==> config.mk <==
export PLATFORM = asap7
export DESIGN_NAME = slave_read_arb
export DESIGN_NICKNAME = d
export VERILOG_FILES = /design/src/rtl/slave_read_arb.sv
export SDC_FILE = /design/constraint.sdc
export NUM_CORES = 1
export LEC_CHECK = 0
export BUFFER_PORTS_ARGS = -buffer_cell BUFx2_ASAP7_75t_R
export CAP_MARGIN = 30
export CORE_MARGIN = 2
export CORE_UTILIZATION = 40
export CORNER = WC
export CTS_CLUSTER_DIAMETER = 50
export DETAILED_ROUTE_END_ITERATION = 8
export MAX_ROUTING_LAYER = M5
export PLACE_DENSITY = 0.65
export SLEW_MARGIN = 20
export SYNTH_ARGS = -nofsm -noshare
export SYNTH_HDL_FRONTEND = slang
export SYNTH_SLANG_ARGS = --single-unit
==> constraint.sdc <==
# times in ps, capacitances in fF
create_clock -name clk -period 700 [get_ports clk]
set_clock_uncertainty 10 [all_clocks]
set_input_delay 140 -clock clk [delete_from_list [all_inputs] [get_ports clk]]
set_output_delay 140 -clock clk [all_outputs]
set_load 0.5 [all_outputs]
==> src/rtl/slave_read_arb.sv <==
// Purpose : round-robin sharing of one slave_device read port; each grant reads a full packet
//           (2 header bytes + PKT_LEN payload bytes) and forwards it id-tagged to a shared consumer.
// Latency : first out_valid RD_LAT cycles after the first ISSUE cycle; grant-to-next-IDLE is PKT_LEN+2+RD_LAT+1.
// Backpr. : none -- the consumer must take every out_valid byte; requesters wait on gnt.
// Option  : define SLAVE_READ_ARB_FIXED_PRIO_EN for fixed priority (lowest index wins, no RR pointer).
module slave_read_arb #(
    parameter int NREQ    = 4,
    parameter int PKT_LEN = 16,
    parameter int ADDR_W  = 16,
    parameter int RD_LAT  = 2,
    parameter int ID_W    = 2
) (
    input  logic              clk,
    input  logic              rst_l,
    input  logic [NREQ-1:0]   req,
    output logic [NREQ-1:0]   gnt,
    output logic              ram_rd_rq,
    output logic [ADDR_W-1:0] rd_addr,
    input  logic [7:0]        sd_data,
    output logic              out_valid,
    output logic [7:0]        out_data,
    output logic [ID_W-1:0]   out_id,
    output logic              out_sop,
    output logic              out_eop,
    output logic              busy
);

    localparam int PW = (NREQ > 1) ? $clog2(NREQ) : 1;
    localparam int DW = (RD_LAT > 1) ? $clog2(RD_LAT) : 1;
    localparam logic [ADDR_W-1:0] LAST_ADDR  = ADDR_W'(PKT_LEN + 1);
    localparam logic [DW-1:0]     DRAIN_LAST = DW'(RD_LAT - 1);

    // Parameter sanity: the address counter must reach PKT_LEN+1 without wrapping,
    // the id field must hold every requester index, and the pipe needs at least one stage.
    generate
        if ((longint'(PKT_LEN) + 1) >= (longint'(1) << ADDR_W)) begin : g_bad_addr_w
            $error("slave_read_arb: PKT_LEN+1 does not fit in ADDR_W bits");
        end
        if (NREQ < 2 || NREQ > 8) begin : g_bad_nreq
            $error("slave_read_arb: NREQ must be in 2..8");
        end
        if (ID_W < PW) begin : g_bad_id_w
            $error("slave_read_arb: ID_W too narrow for NREQ");
        end
        if (RD_LAT < 1) begin : g_bad_rd_lat
            $error("slave_read_arb: RD_LAT must be at least 1");
        end
    endgenerate

    typedef enum logic [1:0] {
        IDLE  = 2'd0,
        ISSUE = 2'd1,
        DRAIN = 2'd2,
        GAP   = 2'd3
    } state_t;

    state_t            state_q;
    state_t            state_d;
    logic [ADDR_W-1:0] cnt_q;        // address being presented while in ISSUE
    logic [DW-1:0]     drain_cnt_q;  // cycles spent in DRAIN
    logic [NREQ-1:0]   gnt_q;
    logic [PW-1:0]     id_q;
    logic [PW-1:0]     win;          // arbitration winner this cycle
    logic [NREQ-1:0]   win_oh;

    // Valid pipe: one {issued, first, last} triple per presented address.
    logic [RD_LAT-1:0] pipe_vld;
    logic [RD_LAT-1:0] pipe_first;
    logic [RD_LAT-1:0] pipe_last;

    logic issuing;
    logic issue_first;
    logic issue_last;

    assign issuing     = (state_q == ISSUE);
    assign issue_first = issuing && (cnt_q == '0);
    assign issue_last  = issuing && (cnt_q == LAST_ADDR);

`ifdef SLAVE_READ_ARB_FIXED_PRIO_EN
    // Fixed priority: scan from the top so the lowest active index is left as winner.
    always_comb begin
        win = '0;
        for (int i = NREQ - 1; i >= 0; i--) begin
            if (req[i]) begin
                win = PW'(i);
            end
        end
    end
`else
    logic [PW-1:0] ptr_q;  // last winner; search begins just above it
    logic          found;

    // Round-robin: first active requester strictly after the pointer, wrapping to 0.
    always_comb begin
        win   = ptr_q;
        found = 1'b0;
        for (int i = 1; i <= NREQ; i++) begin
            if (!found && req[(int'(ptr_q) + i) % NREQ]) begin
                win   = PW'((int'(ptr_q) + i) % NREQ);
                found = 1'b1;
            end
        end
    end

    // Pointer moves to the winner at each grant.
    always_ff @(posedge clk or posedge rst_l) begin
        if (rst_l) begin
            ptr_q <= PW'(NREQ - 1);
        end else if (state_q == IDLE && (|req)) begin
            ptr_q <= win;
        end
    end
`endif

    // One-hot decode of the winner for the grant register.
    always_comb begin
        win_oh      = '0;
        win_oh[win] = 1'b1;
    end

    // Next-state logic for the packet sequencer.
    always_comb begin
        state_d = state_q;
        case (state_q)
            IDLE: begin
                if (|req) begin
                    state_d = ISSUE;
                end
            end
            ISSUE: begin
                if (cnt_q == LAST_ADDR) begin
                    state_d = DRAIN;
                end
            end
            DRAIN: begin
                if (drain_cnt_q == DRAIN_LAST) begin
                    state_d = GAP;
                end
            end
            GAP: begin
                state_d = IDLE;
            end
            default: begin
                state_d = IDLE;
            end
        endcase
    end

    // State register.
    always_ff @(posedge clk or posedge rst_l) begin
        if (rst_l) begin
            state_q <= IDLE;
        end else begin
            state_q <= state_d;
        end
    end

    // Grant, id and counters: gnt/id latch at arbitration, gnt drops on entry to GAP.
    always_ff @(posedge clk or posedge rst_l) begin
        if (rst_l) begin
            gnt_q       <= '0;
            id_q        <= '0;
            cnt_q       <= '0;
            drain_cnt_q <= '0;
        end else begin
            case (state_q)
                IDLE: begin
                    cnt_q       <= '0;
                    drain_cnt_q <= '0;
                    if (|req) begin
                        gnt_q <= win_oh;
                        id_q  <= win;
                    end
                end
                ISSUE: begin
                    drain_cnt_q <= '0;
                    if (cnt_q == LAST_ADDR) begin
                        cnt_q <= '0;
                    end else begin
                        cnt_q <= cnt_q + 1'b1;
                    end
                end
                DRAIN: begin
                    if (drain_cnt_q == DRAIN_LAST) begin
                        drain_cnt_q <= '0;
                        gnt_q       <= '0;
                    end else begin
                        drain_cnt_q <= drain_cnt_q + 1'b1;
                    end
                end
                default: begin
                    gnt_q       <= '0;
                    cnt_q       <= '0;
                    drain_cnt_q <= '0;
                end
            endcase
        end
    end

    // Valid pipe: delays the issue markers by RD_LAT to line up with sd_data.
    always_ff @(posedge clk or posedge rst_l) begin
        if (rst_l) begin
            pipe_vld   <= '0;
            pipe_first <= '0;
            pipe_last  <= '0;
        end else begin
            pipe_vld[0]   <= issuing;
            pipe_first[0] <= issue_first;
            pipe_last[0]  <= issue_last;
            for (int i = 1; i < RD_LAT; i++) begin
                pipe_vld[i]   <= pipe_vld[i-1];
                pipe_first[i] <= pipe_first[i-1];
                pipe_last[i]  <= pipe_last[i-1];
            end
        end
    end

    assign gnt       = gnt_q;
    assign ram_rd_rq = issuing;
    assign rd_addr   = issuing ? cnt_q : '0;
    assign busy      = (state_q == ISSUE) || (state_q == DRAIN);
    assign out_valid = pipe_vld[RD_LAT-1];
    assign out_sop   = pipe_vld[RD_LAT-1] && pipe_first[RD_LAT-1];
    assign out_eop   = pipe_vld[RD_LAT-1] && pipe_last[RD_LAT-1];
    // Data is masked outside valid so the bus idles at zero (including during reset).
    assign out_data  = pipe_vld[RD_LAT-1] ? sd_data : 8'h00;
    assign out_id    = ID_W'(id_q);

endmodule

==> out/metrics.csv, run 1 <==
stage,metric,value,unit
global_route,gr usage total,6.24,%
clock_network,TritonCTS clock tree,built,
detailed_routing,Final ANT Viol Nets,0,
clock_network,post_cts resized,0,
clock_network,CTS Sinks,33,
sta,Tmin final,615,ps
final_layout,fin area,33.1,µm²
floorplanning,I/O pin cnt,49,
min_path,Hold Path Stages,1,
detailed_routing,Pre-Repair DR Iteration Count,2,
clock_network,root buffer cell,BUFx2,
setup_path,worst-path cell chain,INVx2 -> NAND2x2 -> INVx1 -> BUFx2,
setup_path,crit-path max FO,12,
setup_path,flop2flop setup slack,257,ps
setup_path,endpoint type of the worst setup path,output port,
power,Clock power frac,15.9,%
detailed_routing,DRT iter0 DRCs,49,
floorplanning,Core Area,63.8,µm²
global_route,largest net degree at the start of global routing,34,
clock_network,clock slew at reported path FFs,52,ps
setup_path,RR Startpoint,state_q[0]$_DFFE_PP0P_,
setup_path,FF-to-FF End,cnt_q[9]$_DFFE_PP0N_,
floorplanning,row cnt,29,
synth,ys flop type,DFFASRHQNx1,
synth,ranking of synthesized cells by area,"DFFASRHQNx1, AND2x2, NOR2x1, AND3x1, OAI21x1",
synth,Syn Std Cell Area,27.3,µm²
final_layout,Layout area overhead,21.3,%
synth,Post-synth ARST share,100,%
final_layout,Final #Nets,279,
floorplanning,die height,12.3,µm
setup_path,Crit path depth,4,
detailed_routing,Vias,1957,
power,Pint,0.0000937,W
final_layout,ant diodes,0,
power,Pleak,344,nW
clock_network,Max Root-Sink Buffers,2,
floorplanning,Starting Density,42.7,%
sta,max-slew violations,0,
final_layout,Layout Utilization,51.8,%
placement,Placed Area,32.3,µm²
detailed_routing,# DRC,0,
clock_network,H-tree depth,2,
synth,synth unique cells,27,
setup_path,Buffers & Inverters on Critical Path,3,
setup_path,CP peak stage delay,148,ps
setup_path,Critical Path AT,465,ps
synth,"Avg Cell Area, Syn",0.140,µm²
sta,Slew @ Worst Pin,224,ps
synth,synth warn,1,
setup_path,Crit-path slowest cell,DFFASRHQNx1,
placement,HPWL Detailed,446,µm
sta,final period utilization,87.8,%
detailed_routing,number of vias per cell,6.04,
setup_path,Critical Path Source,state_q[0]$_DFFE_PP0P_,
clock_network,"Setup Fix Bufs, Post-CTS",0,
power,combinational share of power,47.4,%
run_status,outcome,"finished, final reports clean",
synth,"count leader, synth",DFFASRHQNx1,
sta,final setup TNS,0,ps
power,pwr dens,4910,nW/µm²
synth,sequential share of the synthesized area,45.9,%
sta,Peak Freq,1630,MHz
setup_path,worst reg-to-reg path cell count,4,
global_route,first-pass GRT wire length,933,µm
setup_path,startpoint type of the worst setup path,flop,
power,power share of the sequential group,36.7,%
synth,Synth Register Bits,33,
sta,Slew HR,30.1,%
global_route,Overflow after GRT,0,
clock_network,hold buffers post-CTS,0,
job,maxcap violations,0,
placement,Placer Congestion,0.563,
global_route,vias in the first global route,1848,
sta,Final Hold Viols,0,
clock_network,Num CTS Buffers,5,
final_layout,share of cells above drive strength 1,33.8,%
detailed_routing,Detailed Route WL,567,µm
floorplanning,Die ar.,150,µm²
synth,Yosys top cell by area,DFFASRHQNx1,
setup_path,CP Class,reg2out,
floorplanning,die width,12.3,µm
synth,Post-Synthesis Cells,195,
synth,Yosys top cell area share,45.9,%
detailed_routing,drt wl/cell,1.75,µm
power,Sw Share,42.1,%
final_layout,fill count,379,
clock_network,clock latency on the worst-skew pair,77,ps
power,Net Sw Power,0.0000683,W
setup_path,Worst Setup EP,ram_rd_rq,
setup_path,critical path required time,550,ps
power,Max VDD drop,1050,µV
synth,Synth top cells by count,"DFFASRHQNx1, INVx1, AND2x2",
sta,final setup fails,0,
sta,RSZ-0062 raised after global routing,false,
setup_path,Top Family by Delay on Critical Path,buffers and inverters,
min_path,Hold WC Path Type,reg2reg,
placement,Port Buf Inserts,48,
==> metal layers <==
| metal | global-route usage, % | routed length [µm] | part of all wire, % | up-vias |
|---|---|---|---|---|
| M5 | 1.58 | 25 | 4.4 | 0 |
| M4 | 2.68 | 74 | 13 | 24 |
| M1 | - | - | - | 760 |
| M7 | - | 0 | 0 | - |
| M3 | 8.49 | 243 | 43 | 125 |
| M2 | 10.8 | 223 | 39 | 1048 |
| M6 | - | 0 | 0 | 0 |
==> state kept, by name, summed over array words and instances, names as in the netlist <==
signal and count:
cnt_q 16, drain_cnt_q 1, gnt 4, out_id 2
pipe_first 2, pipe_last 2, pipe_vld 2, ptr_q 2
state_q 2
==> per-stage QoR <==
step	hold slack, ps	setup slack (ps)	std cells	power (W)
after floorplan	57.2	268	227	0.000124
after detailed placement	57.7	123	316	0.000138
after global routing	59.0	54.7	324	0.000171
after CTS	56.4	24.9	324	0.000163
final	56.1	85.2	324	0.000162
after global placement	57.6	129	316	0.000137
==> power groups by stage <==
stage / Clock [W] / Combinational, W / Sequential, W
6_report: 0.0000258 / 0.0000770 / 0.0000595
5_1_grt: 0.0000278 / 0.0000829 / 0.0000607
4_1_cts: 0.0000263 / 0.0000777 / 0.0000593
3_5_place_dp: 0 / 0.0000775 / 0.0000604
3_3_place_gp: 0 / 0.0000770 / 0.0000603
2_1_floorplan: 0 / 0.0000678 / 0.0000561
==> cells in the final DEF, fill, tap and decap left out <==
| cell type | count |
|---|---|
| BUFx2 | 53 |
| OAI21x1 | 10 |
| NAND2x1 | 4 |
| AND4x1 | 5 |
| AND2x2 | 16 |
| AND3x1 | 14 |
| AND3x2 | 1 |
| NAND2x2 | 1 |
| XOR2x2 | 4 |
| OA21x2 | 1 |
| NOR2x1 | 15 |
| OR5x1 | 2 |
| INVx1 | 24 |
| OR2x2 | 3 |
| TIEHIx1 | 33 |
| INVx2 | 2 |
| AOI21x1 | 8 |
| AO32x1 | 7 |
| AND2x4 | 1 |
| OR4x1 | 7 |
| OR3x1 | 6 |
| INVx3 | 1 |
| OA211x2 | 5 |
| AO21x1 | 6 |
| DFFASRHQNx1 | 33 |
| BUFx8 | 1 |
| AOI221x1 | 1 |
| AO221x1 | 1 |
| INVx4 | 1 |
==> how the worst min path moves through the flow <==
| stage | start | end |
|---|---|---|
| 4_1_cts | pipe_last[0]$_DFF_PP0_ | pipe_last[1]$_DFF_PP0_ |
| 3_3_place_gp | pipe_last[0]$_DFF_PP0_ | pipe_last[1]$_DFF_PP0_ |
| 5_1_grt | pipe_last[0]$_DFF_PP0_ | pipe_last[1]$_DFF_PP0_ |
| 3_5_place_dp | pipe_last[0]$_DFF_PP0_ | pipe_last[1]$_DFF_PP0_ |
| 6_report | pipe_last[0]$_DFF_PP0_ | pipe_last[1]$_DFF_PP0_ |
| 2_1_floorplan | pipe_first[0]$_DFF_PP0_ | pipe_first[1]$_DFF_PP0_ |
==> layout make-up <==
| cell class | count | area [µm²] | area share, % |
|---|---|---|---|
| clock buffers | 6 | 0.539 | 1.63 |
| clock inverters | 2 | 0.160 | 0.485 |
| inverters | 26 | 1.17 | 3.53 |
| multi-input cells | 118 | 12.0 | 36.4 |
| flip-flops and latches | 33 | 12.5 | 37.8 |
| well taps | 58 | 1.69 | 5.12 |
| tie cells | 33 | 1.44 | 4.37 |
| repair buffers | 48 | 3.50 | 10.6 |
==> kinds of logic (layout without fill, tap and decap cells) <==
group	after synthesis	after routing	synth area share (%)
compound gates	39	39	16.4
other cells	1	33	0.161
buf+inv	43	82	9.95
xor+xnor	4	4	2.35
flops	33	33	45.9
simple gates	75	75	25.2
(Power assumes the default switching activity.)
==> run 2: changes to the inputs <==
--- a/config.mk
+++ b/config.mk
@@ -5,15 +5,16 @@
 export SDC_FILE = /design/constraint.sdc
 export NUM_CORES = 1
 export LEC_CHECK = 0
+export ABC_AREA = 1
 export BUFFER_PORTS_ARGS = -buffer_cell BUFx2_ASAP7_75t_R
 export CAP_MARGIN = 30
 export CORE_MARGIN = 2
-export CORE_UTILIZATION = 40
+export CORE_UTILIZATION = 51
 export CORNER = WC
 export CTS_CLUSTER_DIAMETER = 50
 export DETAILED_ROUTE_END_ITERATION = 8
 export MAX_ROUTING_LAYER = M5
-export PLACE_DENSITY = 0.65
+export PLACE_DENSITY = 0.78
 export SLEW_MARGIN = 20
 export SYNTH_ARGS = -nofsm -noshare
 export SYNTH_HDL_FRONTEND = slang
==> run 2 against run 1 <==
  * Die area decreased by 7.1%
  * Fmax increased by 3.9%
  * Non-clock buffer count increased by 2
  * Sequential share of layout area decreased by 4.8 points
  * Critical path type unchanged
==> out/metrics.csv, run 2 <==
stage,metric,value,unit
final_layout,"leading cell type in the layout, fill and taps excluded",BUFx2,
synth,simple-gate share of the synthesized area,33.6,%
job,maxcap violations,0,
clock_network,Num CTS Buffers,5,
min_path,Hold WC Path Type,reg2reg,
synth,Yosys top cell by area,DFFASRHQNx1,
floorplanning,Starting Density,53.3,%
synth,synth warn,1,
sta,Min Hold Slack,51.6,ps
placement,Cells after DPL,371,
global_route,first-pass GRT wire length,958,µm
sta,final setup fails,0,
global_route,vias in the first global route,2019,
power,pwr dens,6120,nW/µm²
setup_path,worst reg-to-reg path cell count,9,
clock_network,hold buffers post-CTS,0,
synth,area share of fa/ha/maj cells after synthesis,0,%
final_layout,Layout Utilization,64.9,%
final_layout,Finished Layout Cells,379,
floorplanning,die height,11.8,µm
power,Sw Share,48.6,%
placement,Placer Congestion,0.602,
power,Pint,0.000119,W
setup_path,Critical Path Source,state_q[0]$_DFFE_PP0P_,
setup_path,FF-to-FF End,gnt[0]$_DFFE_PP0P_,
global_route,largest net degree at the start of global routing,34,
synth,Yosys top cell area share,40.2,%
power,combinational share of power,61.9,%
synth,XOR/XNOR share of the synthesized area,2.63,%
synth,Compound-Gate Fraction of Synth Area,14.6,%
detailed_routing,Detailed Route WL,588,µm
power,Pleak,391,nW
placement,Port Buf Inserts,48,
floorplanning,Die ar.,139,µm²
floorplanning,Core Area,58.4,µm²
sta,max-slew violations,0,
final_layout,most frequent cells in the layout,"BUFx2, INVx1, DFFASRHQNx1, TIEHIx1, NAND2x1",
setup_path,Critical Path AT,442,ps
clock_network,clock latency on the worst-skew pair,77,ps
synth,Synth top cells by count,"INVx1, DFFASRHQNx1, NAND2x1",
floorplanning,die width,11.8,µm
clock_network,CTS Sinks,33,
synth,largest family of logic cells by synthesized area,simple AND/OR/NAND/NOR gates,
synth,ys flop type,DFFASRHQNx1,
detailed_routing,DRT M2 WL,239,µm
min_path,Hold Path Stages,1,
final_layout,share of cells above drive strength 1,30.0,%
sta,Peak Freq,1690,MHz
run_status,outcome,"finished, final reports clean",
detailed_routing,DRT iter0 DRCs,54,
floorplanning,row cnt,28,
detailed_routing,M4 Routed Length,63,µm
detailed_routing,drt wl/cell,1.55,µm
synth,"Avg Cell Area, Syn",0.130,µm²
clock_network,"Setup Fix Bufs, Post-CTS",0,
sta,final period utilization,84.6,%
detailed_routing,# DRC,0,
synth,synth unique cells,32,
min_path,Worst Hold End,pipe_vld[1]$_DFF_PP0_,
power,Max VDD drop,2000,µV
synth,sequential share of the synthesized area,40.2,%
power,power share of the sequential group,24.2,%
detailed_routing,Vias,2218,
final_layout,Top reg by flops,cnt_q,
detailed_routing,M3 WL,261,µm
sta,Final Hold Viols,0,
synth,"count leader, synth",INVx1,
floorplanning,I/O pin cnt,49,
sta,Tmin final,592,ps
clock_network,post_cts resized,0,
clock_network,Max Root-Sink Buffers,2,
final_layout,max FFs per register,16,
global_route,Overflow after GRT,0,
synth,Syn Std Cell Area,31.1,µm²
placement,HPWL Detailed,480,µm
synth,Post-Synthesis Cells,240,
setup_path,endpoint type of the worst setup path,output port,
power,Net Sw Power,0.000113,W
sta,final setup TNS,0,ps
detailed_routing,Final ANT Viol Nets,0,
sta,Slew HR,31.4,%
final_layout,Final #Nets,336,
final_layout,Layout area overhead,21.9,%
detailed_routing,number of vias per cell,5.85,
power,Clock power frac,13.9,%
sta,Slew @ Worst Pin,220,ps
setup_path,crit-path max FO,8,
final_layout,ant diodes,0,
setup_path,CP Class,reg2out,
setup_path,critical path required time,550,ps
sta,RSZ-0062 raised after global routing,false,
setup_path,flop2flop setup slack,181,ps
setup_path,RR Startpoint,ptr_q[0]$_DFFE_PP1P_,
clock_network,clock slew at reported path FFs,46,ps
detailed_routing,Top Metal Used,M5,
clock_network,root buffer cell,BUFx2,
detailed_routing,Pre-Repair DR Iteration Count,2,
synth,Synth Register Bits,33,
clock_network,TritonCTS clock tree,built,
synth,ranking of synthesized cells by area,"DFFASRHQNx1, NAND2x1, NOR2x1, OAI21x1, AND3x1",
min_path,hold_sp,pipe_vld[0]$_DFF_PP0_,
clock_network,H-tree depth,2,
global_route,gr usage total,6.84,%
setup_path,startpoint type of the worst setup path,flop,
synth,Post-synth ARST share,100,%
## run 2: per-layer routing
metal / track usage [%] / up-vias
M1: - / 888
M4: 2.51 / 25
M3: 9.45 / 128
M2: 12.4 / 1177
M7: - / -
M5: 1.45 / 0
M6: - / 0
## run 2: worst max-delay path by stage
stage | end | slack (ps) | cells past startpoint
6_report | busy | 108 | 5
5_1_grt | busy | 85 | 5
4_1_cts | busy | 104 | 5
3_5_place_dp | gnt[0]$_DFFE_PP0P_ | 189 | 9
3_3_place_gp | gnt[0]$_DFFE_PP0P_ | 196 | 9
2_1_floorplan | busy | 230 | 4
## run 2: area by class of cell
type / instances / area (µm²)
Fill cell: 338 / 20.5
Multi-Input combinational cell: 157 / 15.8
Sequential cell: 33 / 12.5
Timing Repair Buffer: 50 / 3.65
Inverter: 42 / 1.95
Tap cell: 56 / 1.63
Tie cell: 33 / 1.44
Clock buffer: 8 / 0.919
## run 2: power groups by stage
| stage | logic [W] | clock network (W) | registers [W] |
|---|---|---|---|
| 2_1_floorplan | 0.000132 | 0 | 0.0000519 |
| 3_3_place_gp | 0.000143 | 0 | 0.0000570 |
| 3_5_place_dp | 0.000145 | 0 | 0.0000571 |
| 4_1_cts | 0.000145 | 0.0000323 | 0.0000561 |
| 5_1_grt | 0.000152 | 0.0000340 | 0.0000567 |
| 6_report | 0.000144 | 0.0000322 | 0.0000561 |
## run 2: stage by stage
| step | power, W | setup slack [ps] | area, µm² |
|---|---|---|---|
| after global routing | 0.000243 | 84.6 | 37.9 |
| after detailed placement | 0.000202 | 189 | 37.0 |
| after global placement | 0.000200 | 196 | 37.0 |
| final | 0.000232 | 108 | 37.9 |
| after CTS | 0.000233 | 104 | 37.9 |
| after floorplan | 0.000184 | 230 | 32.5 |
## run 2: cell families after synthesis
group,count (synthesis)
flops,33
other cells,1
compound gates,42
xor+xnor,5
buf+inv,49
simple gates,110
## run 2: critical path: stages (launching register included)
cell	delay, ps
DFFASRHQNx1	124
INVx1	35
NOR2x1	43
NOR2x1	69
INVx2	51
BUFx2	43
==> run 3: changes to the inputs <==
==> constraint.sdc (replaced) <==
# times in ps, capacitances in fF
create_clock -name clk -period 560 [get_ports clk]
set_clock_uncertainty 10 [all_clocks]
set_input_delay 112 -clock clk [delete_from_list [all_inputs] [get_ports clk]]
set_output_delay 112 -clock clk [all_outputs]
set_load 0.5 [all_outputs]
==> run 3 against run 2 <==
  * Register-to-register slack got worse by 130 ps
  * First-iteration DRC count is 31% higher
  * Sequential share of layout area is 0.064 points higher
  * Core utilization is 0.12 points lower
  * Critical endpoint unchanged
  * Die area is the same
  * Global-route usage rose by 0.071 points
  * Worst hold slack worse by 1.0 ps
  * Critical path type unchanged
  * Cell count increased by 0.53%
==> out/metrics.csv, run 3 (synthesized netlist as in run 2, its figures left out) <==
stage,metric,value,unit
setup_path,worst-path cell chain,INVx2 -> NOR2x1 -> NOR2x1 -> INVx2 -> BUFx2,
sta,final setup TNS,0,ps
job,maxcap violations,0,
clock_network,clock latency on the worst-skew pair,76,ps
run_status,outcome,"finished, final reports clean",
min_path,Hold Path Stages,1,
setup_path,Buffers & Inverters on Critical Path,3,
global_route,first-pass GRT wire length,959,µm
clock_network,H-tree depth,2,
setup_path,RR Startpoint,ptr_q[0]$_DFFE_PP1P_,
clock_network,root buffer cell,BUFx2,
detailed_routing,drt wl/cell,1.56,µm
floorplanning,I/O pin cnt,49,
final_layout,Top reg by flops,cnt_q,
setup_path,crit-path max FO,8,
floorplanning,row cnt,28,
detailed_routing,Final ANT Viol Nets,0,
placement,HPWL Detailed,486,µm
power,Pleak,388,nW
floorplanning,Die ar.,139,µm²
power,Max VDD drop,2130,µV
detailed_routing,Vias,2249,
final_layout,Layout Utilization,64.8,%
setup_path,Crit path depth,5,
placement,Placed Area,37.1,µm²
min_path,Hold WC Path Type,reg2reg,
detailed_routing,# DRC,0,
detailed_routing,Detailed Route WL,593,µm
sta,Slew HR,30.9,%
sta,final setup fails,0,
final_layout,Final #Nets,338,
detailed_routing,M3 WL,253,µm
sta,Tmin final,521,ps
setup_path,Crit-path slowest cell,DFFASRHQNx1,
sta,RSZ-0062 raised after global routing,false,
min_path,hold_sp,pipe_vld[0]$_DFF_PP0_,
setup_path,startpoint type of the worst setup path,flop,
power,pwr dens,7480,nW/µm²
setup_path,CP peak stage delay,120,ps
placement,Placer Congestion,0.594,
clock_network,hold buffers post-CTS,0,
clock_network,clock slew at reported path FFs,46,ps
final_layout,max FFs per register,16,
sta,final period utilization,93.1,%
setup_path,Top Family by Delay on Critical Path,flip-flops,
global_route,gr usage total,6.91,%
clock_network,TritonCTS clock tree,built,
final_layout,share of cells above drive strength 1,30.8,%
clock_network,CTS Sinks,33,
final_layout,Layout area overhead,21.7,%
setup_path,flop2flop setup slack,52,ps
setup_path,Critical Path AT,399,ps
setup_path,CP Class,reg2out,
setup_path,worst reg-to-reg path cell count,9,
floorplanning,die height,11.8,µm
setup_path,FF-to-FF End,gnt[2]$_DFFE_PP0P_,
clock_network,Num CTS Buffers,5,
final_layout,most frequent cells in the layout,"BUFx2, INVx1, DFFASRHQNx1, TIEHIx1, NAND2x1",
floorplanning,die width,11.8,µm
sta,Min Hold Slack,50.6,ps
min_path,Worst Hold End,pipe_vld[1]$_DFF_PP0_,
sta,max-slew violations,0,
detailed_routing,DRT iter0 DRCs,71,
setup_path,endpoint type of the worst setup path,output port,
detailed_routing,DRT M2 WL,245,µm
sta,Slew @ Worst Pin,221,ps
sta,Peak Freq,1920,MHz
detailed_routing,Pre-Repair DR Iteration Count,4,
placement,Port Buf Inserts,48,
floorplanning,Starting Density,53.3,%
final_layout,fin area,37.8,µm²
power,total power,0.000283,W
detailed_routing,number of vias per cell,5.90,
clock_network,Max Root-Sink Buffers,2,
final_layout,"leading cell type in the layout, fill and taps excluded",BUFx2,
global_route,vias in the first global route,2090,
global_route,largest net degree at the start of global routing,34,
final_layout,ant diodes,0,
clock_network,"Setup Fix Bufs, Post-CTS",0,
floorplanning,Core Area,58.4,µm²
setup_path,critical path required time,438,ps
global_route,Overflow after GRT,0,
detailed_routing,M4 Routed Length,65,µm
sta,Final Hold Viols,0,
[run 3: area by class of cell]
cell class / count / area, µm²
tie: 33 / 1.44
sequential: 33 / 12.5
tap: 56 / 1.63
multi-input combinational: 157 / 15.8
clock buffer: 7 / 0.612
timing repair buffer: 52 / 3.79
fill: 330 / 20.5
inverter: 42 / 1.97
clock inverter: 1 / 0.0729
[run 3: where the power goes]
group          internal (W)  leakage (nW)  switching (W)
Sequential        0.0000567          65.8      0.0000124
Combinational     0.0000708           312       0.000111
Clock             0.0000137          10.0      0.0000175
Total              0.000141           388       0.000141
[run 3: worst max-delay path by stage]
| stage | from | endpoint | slack [ps] |
|---|---|---|---|
| after floorplan | state_q[0]$_DFFE_PP0P_ | busy | 118 |
| after global placement | ptr_q[0]$_DFFE_PP1P_ | gnt[0]$_DFFE_PP0P_ | 69 |
| after detailed placement | ptr_q[0]$_DFFE_PP1P_ | gnt[0]$_DFFE_PP0P_ | 62 |
| after CTS | state_q[0]$_DFFE_PP0P_ | busy | 17 |
| after global routing | state_q[0]$_DFFE_PP0P_ | busy | 17 |
| final | state_q[0]$_DFFE_PP0P_ | busy | 39 |
[run 3: per-layer routing]
| layer | share of wire [%] | global-route usage, % |
|---|---|---|
| M4 | 11 | 2.02 |
| M7 | 0 | - |
| M2 | 41 | 12.4 |
| M5 | 4.9 | 2.14 |
| M3 | 43 | 9.58 |
| M6 | 0 | - |
[run 3: repair_timing]
action,in CTS,in global routing
hold endpoints to repair,0,0
endpoints found under the setup margin,0,1
resized for setup,0,1
[run 3: through the flow]
stage	setup slack, ps	cells
floorplan	118	272
global placement	69.1	373
detailed placement	61.5	373
CTS	17.2	381
global route	16.9	381
finish	38.6	381
[run 3: worst register-to-register path, stage by stage, from the launching register on]
cell and delay [ps]:
DFFASRHQNx1 152, BUFx2 67, OAI21x1 20, NOR2x1 27
NOR2x2 29, NAND2x1 39, NAND2x1 24, XOR2x2 62
NAND2x1 27, OAI21x1 22
